===== config.mk =====
export PLATFORM = ihp-sg13g2
export DESIGN_NAME = csa_pipe_addsub
export DESIGN_NICKNAME = d
export VERILOG_FILES = /design/src/rtl/csa_pipe_addsub.sv
export SDC_FILE = /design/constraint.sdc
export NUM_CORES = 1
export LEC_CHECK = 0
export ABC_AREA = 1
export BUFFER_PORTS_ARGS = -buffer_cell sg13g2_buf_4
export CAP_MARGIN = 10
export CELL_PAD_IN_SITES_DETAIL_PLACEMENT = 0
export CELL_PAD_IN_SITES_GLOBAL_PLACEMENT = 2
export CORE_MARGIN = 35
export CORE_UTILIZATION = 30
export CTS_CLUSTER_DIAMETER = 150
export DETAILED_ROUTE_END_ITERATION = 10
export PLACE_DENSITY_LB_ADDON = 0.1
export SLEW_MARGIN = 30
export SYNTH_ARGS = -nofsm -noshare
export SYNTH_HDL_FRONTEND = slang
export SYNTH_SLANG_ARGS = --single-unit

===== constraint.sdc =====
create_clock -name clock -period 2.44 [get_ports clock]
set_input_delay 0.122 -clock clock [delete_from_list [all_inputs] [get_ports clock]]
set_output_delay 0.122 -clock clock [all_outputs]
set_load 0.03 [all_outputs]

===== src/rtl/csa_pipe_addsub.sv =====
// csa_pipe_addsub
//   Pipelined carry-select adder/subtractor. Operands are cut into SEG-bit
//   segments. Each segment forms its sum for carry-in 0 and carry-in 1 in
//   parallel, and the incoming carry picks one of the two. A register
//   boundary follows every SEGS_PER_STAGE segments, which gives
//   STAGES = WIDTH/(SEG*SEGS_PER_STAGE) stages. Valid/ready on both sides
//   absorb downstream stalls. The pipeline holds at most STAGES beats.
//
//   WIDTH must be a multiple of SEG*SEGS_PER_STAGE.
//
//   Optional feature: define CSA_PIPE_SAT_EN to honour in_sat, which clamps
//   a signed overflow to the most positive or most negative value. Without
//   the macro, in_sat is ignored and no clamp logic is built.
//
// Ports
//   clock      rising-edge clock
//   reset      synchronous, active-high
//   in_valid   operand beat present
//   in_ready   beat accepted this cycle (combinational from out_ready)
//   in_a/in_b  operands
//   in_sub     0: A+B, 1: A-B
//   in_sat     request signed saturation (CSA_PIPE_SAT_EN only)
//   out_valid  result beat present
//   out_ready  consumer accepts the result
//   out_sum    result
//   out_cout   carry out of MSB (subtraction: 1 = no borrow)
//   out_ovf    signed overflow
//   out_zero   out_sum == 0
module csa_pipe_addsub #(
  parameter int WIDTH          = 32,
  parameter int SEG            = 8,
  parameter int SEGS_PER_STAGE = 2
) (
  input  logic             clock,
  input  logic             reset,
  input  logic             in_valid,
  output logic             in_ready,
  input  logic [WIDTH-1:0] in_a,
  input  logic [WIDTH-1:0] in_b,
  input  logic             in_sub,
  input  logic             in_sat,
  output logic             out_valid,
  input  logic             out_ready,
  output logic [WIDTH-1:0] out_sum,
  output logic             out_cout,
  output logic             out_ovf,
  output logic             out_zero
);

  localparam int SW     = SEG * SEGS_PER_STAGE;
  localparam int STAGES = WIDTH / SW;
  localparam int LAST   = STAGES - 1;

  // Stage k registers hold the beat after stage k has resolved its slice.
  // Operand bits travel with the beat; b_q holds the already-inverted B.
  logic [STAGES-1:0] valid_q;
  logic [WIDTH-1:0]  a_q   [STAGES];
  logic [WIDTH-1:0]  b_q   [STAGES];
  logic [WIDTH-1:0]  sum_q [STAGES];
  logic [STAGES-1:0] c_q;
  logic [STAGES-1:0] sat_q;
  logic              ovf_q;
  logic              zero_q;

  // Stage inputs: stage 0 from the ports, stage k from register k-1.
  logic [WIDTH-1:0]  a_src   [STAGES];
  logic [WIDTH-1:0]  b_src   [STAGES];
  logic [WIDTH-1:0]  s_src   [STAGES];
  logic [STAGES-1:0] c_src;
  logic [STAGES-1:0] sat_src;
  logic [STAGES-1:0] v_src;

  logic [WIDTH-1:0]  sum_d [STAGES];
  logic [STAGES-1:0] c_d;
  logic              ovf_d;
  logic              zero_d;
  logic [STAGES-1:0] take;

  always_comb begin
    a_src[0]   = in_a;
    b_src[0]   = in_sub ? ~in_b : in_b;
    s_src[0]   = '0;
    c_src[0]   = in_sub;
    sat_src[0] = in_sat;
    v_src[0]   = in_valid;
    for (int k = 1; k < STAGES; k++) begin
      a_src[k]   = a_q[k-1];
      b_src[k]   = b_q[k-1];
      s_src[k]   = sum_q[k-1];
      c_src[k]   = c_q[k-1];
      sat_src[k] = sat_q[k-1];
      v_src[k]   = valid_q[k-1];
    end
  end

  // Stage k loads when it is empty or its content moves on this cycle.
  // Evaluated from the output end so a full pipeline advances in lockstep.
  always_comb begin
    take       = '0;
    take[LAST] = ~valid_q[LAST] | out_ready;
    for (int k = LAST - 1; k >= 0; k--) begin
      take[k] = ~valid_q[k] | take[k+1];
    end
  end

  assign in_ready = take[0];

  always_comb begin
    logic [WIDTH-1:0] s;
    logic             c;
    logic [SEG-1:0]   sa;
    logic [SEG-1:0]   sb;
    logic [SEG:0]     r0;
    logic [SEG:0]     r1;
    logic [SEG:0]     r;
    logic             cin_msb;
    s       = '0;
    c       = 1'b0;
    sa      = '0;
    sb      = '0;
    r0      = '0;
    r1      = '0;
    r       = '0;
    cin_msb = 1'b0;
    c_d     = '0;
    for (int k = 0; k < STAGES; k++) begin
      s = s_src[k];
      c = c_src[k];
      for (int j = 0; j < SEGS_PER_STAGE; j++) begin
        sa = a_src[k][k*SW + j*SEG +: SEG];
        sb = b_src[k][k*SW + j*SEG +: SEG];
        r0 = {1'b0, sa} + {1'b0, sb};
        r1 = {1'b0, sa} + {1'b0, sb} + {{SEG{1'b0}}, 1'b1};
        // The lowest segment sees the true carry-in directly; all others select.
        if (k == 0 && j == 0) begin
          r = {1'b0, sa} + {1'b0, sb} + {{SEG{1'b0}}, c};
        end else begin
          r = c ? r1 : r0;
        end
        s[k*SW + j*SEG +: SEG] = r[SEG-1:0];
        c = r[SEG];
      end
      sum_d[k] = s;
      c_d[k]   = c;
    end

    // Carry into the MSB recovered from the MSB sum bit: s = a ^ b ^ cin.
    cin_msb = a_src[LAST][WIDTH-1] ^ b_src[LAST][WIDTH-1] ^ sum_d[LAST][WIDTH-1];
    ovf_d   = cin_msb ^ c_d[LAST];
`ifdef CSA_PIPE_SAT_EN
    if (sat_src[LAST] && ovf_d) begin
      sum_d[LAST] = a_src[LAST][WIDTH-1] ? {1'b1, {(WIDTH-1){1'b0}}}
                                         : {1'b0, {(WIDTH-1){1'b1}}};
    end
`endif
    zero_d = (sum_d[LAST] == '0);
  end

  always_ff @(posedge clock) begin
    if (reset) begin
      valid_q <= '0;
      c_q     <= '0;
      sat_q   <= '0;
      ovf_q   <= 1'b0;
      zero_q  <= 1'b0;
      for (int k = 0; k < STAGES; k++) begin
        a_q[k]   <= '0;
        b_q[k]   <= '0;
        sum_q[k] <= '0;
      end
    end else begin
      for (int k = 0; k < STAGES; k++) begin
        if (take[k]) begin
          valid_q[k] <= v_src[k];
          a_q[k]     <= a_src[k];
          b_q[k]     <= b_src[k];
          sum_q[k]   <= sum_d[k];
          c_q[k]     <= c_d[k];
          sat_q[k]   <= sat_src[k];
        end
      end
      if (take[LAST]) begin
        ovf_q  <= ovf_d;
        zero_q <= zero_d;
      end
    end
  end

  // Operands and the saturation request are consumed before the last register.
  logic unused_tail;
  assign unused_tail = ^{a_q[LAST], b_q[LAST], sat_q[LAST]};

  assign out_valid = valid_q[LAST];
  assign out_sum   = sum_q[LAST];
  assign out_cout  = c_q[LAST];
  assign out_ovf   = ovf_q;
  assign out_zero  = zero_q;

endmodule

* After elaboration in Yosys (flattened, before gate mapping)
Memories as Yosys holds them, arrays and structs flattened.
Index checks and enable logic that the tools add are counted.
** Storage, ports and cells
- Register bits :: 6
- Bits in latches :: 0
- Memory bits (writable) :: 192
- Memory bits (read-only) :: 0
- Input port bits :: 70
- Output and inout port bits :: 37
- Word-level logic and storage cells :: 50
- Memories kept :: 3
** Memory list
- a_q :: depth 2, bits a word 32, read ports 1, clocked after memory_dff 0, wr ports 2, RTL line 57 : logic [WIDTH-1:0] a_q [STAGES];
- b_q :: depth 2, bits a word 32, read ports 1, clocked after memory_dff 0, wr ports 2, RTL line 58 : logic [WIDTH-1:0] b_q [STAGES];
- sum_q :: depth 2, bits a word 32, read ports 2, clocked after memory_dff 0, wr ports 2, RTL line 59 : logic [WIDTH-1:0] sum_q [STAGES];
** Operators by class
- Add/sub/neg operators :: 8
- $mul :: 0
- Divide/modulo/power cells :: 0
- Order comparisons :: 0
- Eq/ne operators :: 0
- Shifts and indexed selects :: 0
- Mux-type cells :: 18
- Bitwise gates (word level) :: 14
- Reductions and logical operators :: 1
** Operator list (number)
- two-way mux 32 bit :: 7
- adder 8 x 8 -> 9 bit :: 4
- logical NOT 32 bit :: 1
- NOT 32 bit :: 1
- adder 9 x 1 -> 9 bit, second input constant :: 3
- two-way mux 9 bit :: 3
- adder 9 x 1 -> 9 bit :: 1
- two-way mux 1 bit :: 8
- bitwise OR 1 bit :: 8
- bitwise XOR 1 bit :: 3
- NOT 1 bit :: 2

* Longest topological paths before layout
Gate-level depths: netlist (run 1).
- Depth after elaboration :: 7
- Gate-level depth with buffers :: 22
- Gate-level depth less buffers :: 22

* Worst setup path after synthesis (run 1)
No wires, ideal clock.
- Path type :: flip-flop to flip-flop
- Start point :: memory a_q[0][18]
- End point :: register zero_q, in the netlist out_zero
- Library setup time :: 0.120 ns
- Arrival time :: 1.756 ns
- Data required time :: 2.320 ns
- Setup slack :: 0.564 ns
- Cell stages (with the launch flop) :: 20
- Path buffers :: 0
- Period minus slack after synthesis :: 1.876 ns
- Cells stage by stage :: dfrbpq_1 xor2_1 inv_1 o21ai_1 xnor2_1 nor2_2 nor2b_2 nand2_2 nor2_2 nand2_1 nand2_2 nand3_1 nor2_2 nand2_2 nor2_2 nand3_1 nand2b_1 nand2_2 nand3_1 nand2_1
** Between the ends
- Word-level cells in the longest chain between the ends :: 6
** RTL lines
- start: declaration :: RTL line 57
- memory read (2 x 32 bit) (*)
- adder 8 x 8 -> 9 bit (*) :: RTL line 132, 133
- adder 9 x 1 -> 9 bit :: RTL line 133 : r1 = {1'b0, sa} + {1'b0, sb} + {{SEG{1'b0}}, 1'b1};
- two-way mux 9 bit (*) :: RTL line 138 : r = c ? r1 : r0;
- two-way mux 9 bit :: RTL line 138
- logical NOT 32 bit (*) :: RTL line 156 : zero_d = (sum_d[LAST] == '0);
- end signal: assignment :: RTL line 184 : zero_q <= zero_d;
- end: declaration :: RTL line 63 : logic zero_q;
Mark *: on every way between the ends. The rest lies on a longest branch, timed or not.
A chain may end at the register's enable or synchronous reset.

* Final worst setup path (run 1)
Ends and elaborated chain as after synthesis.

==> results.toml, run 1 <==
[sta]
worst_slew_pin_slew_ps = 273.3
finalCritPeriodShare = 0.8600
finalHoldViolCount = 0
drv_fanout = 1
grt_setup_unrepaired = "false"
relSlewSlack = 0.8910
final_max_slew_viol_count = 0
maxClockFrequency_mhz = 476.5
setup_viol = 0
fin_ws_ps = 341.5
period_needed_ps = 2098
fin_skew_ps = 8.324
fin_setup_tns_ps = 0

[finish]
antenna_cells = 0
finish.net_count = 920
drive_above_1_share = 0.1795
layoutNonFillerInstCount = 858
final_util = 0.4177
seqCellArea_um2 = 4213
fill_cells = 1884
multi_input_area_um2 = 4238
area_delta_synth_final_pct = 36.54

[worst_setup_path]
rrSetupSlack_ps = 340
required_ps = 2630
slowest_stage = "dfrbpq_1"
start_kind = "register"
crit_type = "register to register"
end_kind = "register"
cp_cell_sequence = "xor2_1 > inv_1 > o21ai_1 > xnor2_1 > nor2_2 > nor2b_2 > nand2_2 > nor2_2 > nand2_1 > nand2_2 > nand3_1 > nor2_2 > nand2_2 > nor2_2 > nand4_1 > nand2_2 > nand3_1 > nand2_1"
max_stage_delay_ps = 200
worst_r2r_path_depth = 18
r2r-start = "a_q[0][18]"
path_max_fanout = 3
worst_r2r_endpoint = "out_zero"
arrival_ps = 2290

[detailed_routing]
drtIter0Drc = 89
via_per_inst = 4.808
dr.pass1.iters = 4
ant_nets = 0
drt-total-wl_mm = 19.89
via_count = 4125
drc = 0
routedWlPerCell_um = 23.19

[synth]
synth_ff_type = "dfrbpq_1"
synth_compound_area_frac = 0.1155
syn_inst = 613
synth_largest_area_cell = "dfrbpq_1"
ys_ff_latch = 86
avgSynthCellArea_um2 = 14.71
post-synth-top-area-fraction = 0.4672
synth-simple-area-share = 0.2161
synthXorXnorAreaFrac = 0.1384
yosys_warnings = 1
ys_seq_area_frac = 0.4672
synth_area_leaders = "dfrbpq_1, nand2_1, o21ai_1"
synth.distinct_cells = 29
synth_mux_area_frac = 0
syn_area_um2 = 9018
synth_comb_area_leader = "simple AND/OR/NAND/NOR gates"

[clock_network]
post_cts_resized = 0
clock_path_buffers = 2
cts_num_sinks = 86
cts.clk_slew.worst_paths_ps = 30
clock-root-buffer = "buf_8"
clkLatencyLatePin_ps = 300
hold_buffers = 17
cts_tree = "done"
cts_setup_buffers = 0
cts_made_buffers = 17
htreeDepth = 4

[placement]
dpl_worst_slack_ps = 304.8
dp_cells = 812
gp_congestion = 0.5223
io_buffer_count = 105
dp_hpwl_mm = 16.91

[power_and_ir_drop]
pwr_density_cell_nw_per_um2 = 343.6
ir_drop_mv = 6.445
finalPower_mw = 4.231
leakage_nw = 1142

[run]
cap_violations = 0

[run_status]
violations = "max-fanout violations"
outcome = "finished, violations left"

[die]
die_x_um = 243.4
io-pin-count = 107
fp.coreArea_um2 = 29470
die_y_um = 243.4
placement_rows = 45
n_tap_cell = 0
die_area_um2 = 59230
start_util = 0.3059

[min_path]
hold_class = "input pin to register"
hold_end = "b_q[0][29]"
min_from = "in_b[29]"
hold_depth = 3

[grt]
grt_use_total = 0.04609
antenna_found_initial = 0
grt_pass1_vias = 4545
grt_max_degree = 17
grt.overflow.total = 0
grt_first_pass_wirelength_mm = 30.02
critical path: cells and delay by family (launching register included):
kind / cells / cell delay [ps]
AO/OA/AOI/OAI: 1 / 160
XOR/XNOR: 2 / 290
buffers and inverters: 1 / 50
flip-flops: 1 / 200
AND/OR/NAND/NOR: 14 / 1270
cell type report:
cell class,instances,share of cell area
Inverter,71,0.03154
Sequential cell,86,0.3422
Timing Repair Buffer,153,0.1661
Clock buffer,17,0.06086
Multi-Input combinational cell,435,0.3442
Tie cell,86,0.05069
Clock inverter,10,0.004421
registers in the layout, indices dropped and copies added (netlist names):
signal / flops
out_ovf: 1
a_q: 16
valid_q: 2
out_zero: 1
b_q: 16
sum_q: 48
c_q: 2
report_power, final:
group	switching [mW]	internal, mW	total [mW]
clock	0.460	0.994	1.45
sequential	0.0501	2.08	2.13
combinational	0.353	0.290	0.642
worst max-delay path by stage:
stage | from | endpoint | slack [ps]
after CTS | b_q[0][16] | out_zero | 300
after global routing | a_q[0][18] | out_zero | 60
after floorplan | a_q[0][18] | out_zero | 560
final | a_q[0][18] | out_zero | 340
after detailed placement | b_q[0][16] | out_zero | 300
after global placement | a_q[0][18] | out_zero | 330
cells by family after synthesis:
family	count (synthesis)
DFF	86
buffers and inverters	91
AOI/OAI and AO/OA	112
and+or+nand+nor	237
other	1
xor gates and xnor gates	86
synthesized netlist by cell type, types with 2 or more instances:
cell type	count
nand2_1	136
o21ai_1	95
dfrbpq_1	86
inv_1	70
xor2_1	51
xnor2_1	35
nor2_1	21
nand2_2	20
nand3_1	18
buf_1	17
a21oi_1	11
nand2b_1	11
nor2b_1	9
nand4_1	6
nor2_2	6
a21o_1	4
nor4_1	3
a21oi_2	2
and2_1	2
routing by layer:
layer,routed length [um],part of all wire,GRT usage
Metal4,40,0.0020,0
Metal3,9606,0.48,0.08132
Metal5,0,0,0
Metal2,10250,0.52,0.1052
stage by stage:
step                cell area (um2)  hold WS [ps]
detailed placement            11200         269.9
global placement              11200         267.3
global route                  12310         2.349
CTS                           12280         3.767
floorplan                      9634         174.7
finish                        12310         27.19
cells in the final DEF (no fill, tap or decap), drive strengths merged:
master,instances
nand3,18
and2,2
nor2b,10
dfrbpq,86
nor4,3
dlygate4sd3,19
tiehi,86
xor2,51
inv,81
nand2,156
nand4,6
buf,151
nand2b,12
a21oi,13
nand3b,1
xnor2,35
nor3,2
o21ai,95
nor2,27
a21o,4
Note: power is estimated with default switching activity, not from simulation.
==> run 2: changes to the inputs <==
--- a/config.mk
+++ b/config.mk
@@ -14,7 +14,7 @@
 export CORE_UTILIZATION = 30
 export CTS_CLUSTER_DIAMETER = 150
 export DETAILED_ROUTE_END_ITERATION = 10
-export PLACE_DENSITY_LB_ADDON = 0.1
+export PLACE_DENSITY_LB_ADDON = 0.3
 export SLEW_MARGIN = 30
 export SYNTH_ARGS = -nofsm -noshare
 export SYNTH_HDL_FRONTEND = slang
==> constraint.sdc (replaced) <==
create_clock -name clock -period 2 [get_ports clock]
set_input_delay 0.1 -clock clock [delete_from_list [all_inputs] [get_ports clock]]
set_output_delay 0.1 -clock clock [all_outputs]
set_load 0.03 [all_outputs]
==> results.toml, run 2 (synthesis results as in run 1) <==
[run_status]
outcome = "finished, violations left"
violations = "max-fanout violations"

[finish]
final_cell_area_um2 = 12780
top_regs = "sum_q: 48 flops, a_q: 16 flops, b_q: 16 flops"
layout_commonest_cell = "nand2_1"
finish.net_count = 962
area_delta_synth_final_pct = 41.77
largest_register_ffs = 48
mostFrequentLayoutCells = "nand2_1, buf_4, o21ai_1, tiehi, dfrbpq_1"
fill_cells = 1874
multi_input_area_um2 = 4269
seqCellArea_um2 = 4222
antenna_cells = 0
layoutNonFillerInstCount = 900
top_register = "sum_q"
drive_above_1_share = 0.1878

[detailed_routing]
drc = 0
drt-total-wl_mm = 20.32
via_per_inst = 4.731
dr.pass1.iters = 4
routedWlPerCell_um = 22.58
drtIter0Drc = 113
ant_nets = 0
via_count = 4258

[power_and_ir_drop]
leakage_nw = 1115
pwr_density_cell_nw_per_um2 = 407.0
ir_drop_mv = 5.931

[worst_setup_path]
path_max_fanout = 3
rrSetupSlack_ps = 40
cp_cell_sequence = "nand2_2 > nand2_2 > nand2_2 > o21ai_1 > nand2_2 > nand2_2 > nand2b_1 > nand2b_1 > nand2_1 > xnor2_1 > nor2_2 > nand2_2 > nand2_2 > nand3_1 > nor2_2 > nand2_2 > nor2_2 > buf_1 > nand2_2 > xor2_1 > nand3_1 > nand2_1"
slowest_stage = "dfrbpq_2"
required_ps = 2180
worst_r2r_path_depth = 22
start_kind = "register"
max_stage_delay_ps = 190
r2r-start = "b_q[0][16]"
end_kind = "register"
crit_type = "register to register"
arrival_ps = 2140
crit_top_cell = "nand2_2"
worst_r2r_endpoint = "out_zero"

[placement]
gp_congestion = 0.5123
dp_hpwl_mm = 17.19
io_buffer_count = 105
dp_cells = 836
dpl_cell_area_um2 = 11390

[die]
die_area_um2 = 59230
start_util = 0.3059
n_tap_cell = 0
fp.coreArea_um2 = 29470
die_x_um = 243.4
placement_rows = 45
io-pin-count = 107
die_y_um = 243.4

[grt]
grt.overflow.total = 0
grt_use_total = 0.04670
grt_max_degree = 17
grt_pass1_vias = 4730
grt_first_pass_wirelength_mm = 30.72
antenna_found_initial = 0

[min_path]
hold_class = "input pin to register"
min_from = "in_b[31]"
hold_end = "b_q[0][31]"
hold_depth = 3

[sta]
worst_slew_pin_slew_ps = 276.3
final_max_slew_viol_count = 0
period_needed_ps = 1957
relSlewSlack = 0.8898
maxClockFrequency_mhz = 510.9
finalHoldViolCount = 0
drv_fanout = 1
grt_setup_unrepaired = "true"
finalCritPeriodShare = 0.9787
setup_viol = 0
fin_skew_ps = 5.423

[clock_network]
clock_path_buffers = 2
cts.clk_slew.worst_paths_ps = 30
cts_tree = "done"
htreeDepth = 4
cts_num_sinks = 86
cts_made_buffers = 17
clock-root-buffer = "buf_8"
clkLatencyLatePin_ps = 290

[run]
cap_violations = 0
## run 2: what timing repair did
| action | in CTS | in global routing |
|---|---|---|
| pin swaps | 5 | 11 |
| hold endpoints to repair | 28 | 3 |
| setup buffers | 4 | 2 |
| hold buffers | 28 | 3 |
| endpoints found under the setup margin | 3 | 8 |
| gates resized for setup | 4 | 10 |
| cloned | 0 | 0 |
## run 2: worst max path at each step
stage               startpoint  endpoint  slack (ps)  cells past startpoint
floorplan           a_q[0][18]  out_zero         120                     19
global placement    b_q[0][16]  out_zero          10                     21
detailed placement  b_q[0][16]  out_zero         -20                     21
CTS                 b_q[0][16]  out_zero           4                     22
global route        b_q[0][17]   out_ovf        -150                     22
finish              b_q[0][16]  out_zero          40                     22
## run 2: layer usage
| layer | global-route usage | vias up | routed length (um) | share of wire |
|---|---|---|---|---|
| Metal1 | - | 2484 | - | - |
| Metal2 | 0.1082 | 1768 | 10940 | 0.54 |
| Metal3 | 0.08115 | 6 | 9311 | 0.46 |
| Metal4 | 0 | 0 | 69 | 0.0034 |
| Metal5 | 0 | - | 0 | 0 |
## run 2: worst max-delay path: cells and delay by family (launching register included)
kind | cells | cell delay [ps]
AO/OA/AOI/OAI | 1 | 150
XOR/XNOR | 2 | 240
buffers and inverters | 1 | 90
flip-flops | 1 | 190
AND/OR/NAND/NOR | 18 | 1170
## run 2: stage by stage
stage	TNS, ps	hold WS [ps]	worst slack (ps)	total power, mW	util
2_1_floorplan	0	152.7	124.3	3.104	-
3_3_place_gp	0	260.1	10.46	3.409	0.3864
3_5_place_dp	-18.72	258.7	-15.65	3.421	0.3864
4_1_cts	0	0.1989	3.984	5.255	0.4305
5_1_grt	-675.0	21.95	-152.9	5.424	0.4337
6_report	0	29.20	42.68	5.203	0.4337
## run 2: final cells by class
class	count	share of cell area
inverter	71	0.03051
clock buffer	17	0.05861
tie	86	0.04882
multi-input combinational	435	0.3339
sequential	86	0.3303
clock inverter	10	0.004258
timing repair buffer	195	0.1936
## run 2: power by group
group	internal [mW]	switching [mW]
Clock	1.21	0.554
Combinational	0.385	0.445
Sequential	2.54	0.0625
==> run 3: changes to the inputs <==
--- a/config.mk
+++ b/config.mk
@@ -15,6 +15,7 @@
 export CTS_CLUSTER_DIAMETER = 150
 export DETAILED_ROUTE_END_ITERATION = 10
 export PLACE_DENSITY_LB_ADDON = 0.3
+export RECOVER_POWER = 50
 export SLEW_MARGIN = 30
 export SYNTH_ARGS = -nofsm -noshare
 export SYNTH_HDL_FRONTEND = slang
==> results.toml, run 3 (synthesis results as in run 1) <==
[power_and_ir_drop]
ir_drop_mv = 5.931
p_clk_frac = 0.343
p_comb_frac = 0.152
finalPower_mw = 5.153
seqPwrFrac = 0.505
pwr_density_cell_nw_per_um2 = 411.7
p_sw_frac = 0.2052
leakage_nw = 1122
internal_power_mw = 4.094
p_sw_mw = 1.058

[grt]
grt_pass1_vias = 4730
grt.overflow.total = 0
grt_max_degree = 17
grt_first_pass_wirelength_mm = 30.72
antenna_found_initial = 0
grt_use_total = 0.04670

[detailed_routing]
via_per_inst = 4.736
drt-total-wl_mm = 20.29
ant_nets = 0
dr.pass1.iters = 4
via_count = 4262
drc = 0
routedWlPerCell_um = 22.55
drtIter0Drc = 128

[clock_network]
htreeDepth = 4
clock_path_buffers = 2
clock-root-buffer = "buf_8"
cts_made_buffers = 17
cts_tree = "done"
cts_num_sinks = 86
cts.clk_slew.worst_paths_ps = 30
clkLatencyLatePin_ps = 290

[sta]
finalCritPeriodShare = 0.9785
final_max_slew_viol_count = 0
finalHoldViolCount = 0
setup_viol = 0
fin_setup_tns_ps = 0
period_needed_ps = 1957
worst_hold_slack_ps = 28.51
relSlewSlack = 0.8893
worst_slew_pin_slew_ps = 277.5
drv_fanout = 1
fin_skew_ps = 5.200
maxClockFrequency_mhz = 511.0
grt_setup_unrepaired = "true"

[die]
start_util = 0.3059
die_area_um2 = 59230
fp.coreArea_um2 = 29470
die_y_um = 243.4
die_x_um = 243.4
n_tap_cell = 0
io-pin-count = 107
placement_rows = 45

[finish]
finish.net_count = 962
final_util = 0.4246
seqCellArea_um2 = 4222
mostFrequentLayoutCells = "nand2_1, o21ai_1, buf_1, tiehi, dfrbpq_1"
final_cell_area_um2 = 12520
drive_above_1_share = 0.1467
multi_input_area_um2 = 4269
top_register = "sum_q"
largest_register_ffs = 48
area_delta_synth_final_pct = 38.79
layout_commonest_cell = "nand2_1"
top_regs = "sum_q: 48 flops, a_q: 16 flops, b_q: 16 flops"
fill_cells = 1896
antenna_cells = 0

[placement]
dp_hpwl_mm = 17.19
gp_congestion = 0.5123
dpl_cell_area_um2 = 11390
io_buffer_count = 105

[worst_setup_path]
slowest_stage = "dfrbpq_2"
required_ps = 2180
end_kind = "register"
worst_r2r_path_depth = 22
cp_cell_sequence = "nand2_2 > nand2_2 > nand2_2 > o21ai_1 > nand2_2 > nand2_2 > nand2b_1 > nand2b_1 > nand2_1 > xnor2_1 > nor2_2 > nand2_2 > nand2_2 > nand3_1 > nor2_2 > nand2_2 > nor2_2 > buf_1 > nand2_2 > xor2_1 > nand3_1 > nand2_1"
crit_type = "register to register"
arrival_ps = 2140
max_stage_delay_ps = 190
crit_top_cell = "nand2_2"
path_max_fanout = 3
start_kind = "register"

[run]
cap_violations = 0

[run_status]
violations = "max-fanout violations"
outcome = "finished, violations left"

[min_path]
hold_class = "input pin to register"
hold_depth = 3
==> run 3: cell types whose count changed in the layout (fill, tap and decap cells not counted) <==
cell	delta
buf_4	-37
buf_1	+37
==> run 3: metal layers <==
layer / track usage / vias to the layer above / routed length, um
Metal1: - / 2483 / -
Metal5: 0 / - / 0
Metal2: 0.1082 / 1773 / 10910
Metal3: 0.08115 / 6 / 9318
Metal4: 0 / 0 / 70
==> run 3: area by class of cell <==
| class | count | area share |
|---|---|---|
| Clock inverter | 10 | 0.004349 |
| Clock buffer | 17 | 0.05987 |
| Timing Repair Buffer | 195 | 0.1763 |
| Inverter | 71 | 0.03117 |
| Tie cell | 86 | 0.04987 |
| Sequential cell | 86 | 0.3373 |
| Multi-Input combinational cell | 435 | 0.3411 |
==> run 3: worst max-delay path, delay by kind of cell (launching register included) <==
kind,cells,cell delay [ps]
buffers and inverters,1,90
and+or+nand+nor,18,1170
DFF,1,190
AOI/OAI and AO/OA,1,150
xor gates and xnor gates,2,240
==> run 3: power by group through the flow <==
stage	registers (mW)	logic, mW	clock network, mW
3_3_place_gp	2.62	0.790	0
3_5_place_dp	2.63	0.795	0
6_report	2.60	0.784	1.77
5_1_grt	2.62	0.880	1.88
2_1_floorplan	2.67	0.430	0
4_1_cts	2.61	0.836	1.81
==> run 3: path summary, 6_finish.rpt <==
path	startpoint	end	slack [ps]
hold / removal	in_b[31]	b_q[0][31]	30
setup reg to reg	b_q[0][16]	out_zero	40
setup / recovery	b_q[0][16]	out_zero	40
hold reg to reg	sum_q[0][54]	sum_q[0][54]	290
==> run 3: per-stage QoR <==
stage                     setup WS, ps  instances
after floorplan                  124.3        698
after global placement           10.46        836
after detailed placement        -15.65        836
after CTS                        3.984        895
after global routing            -152.9        900
final                            42.94        900
==> run 3: repair_timing <==
item	in CTS	in global routing
setup buffers	4	2
pin swaps	5	11
hold buffers	28	3
gates resized for setup	4	10
endpoints found under the hold margin	28	3
setup endpoints to repair	3	8
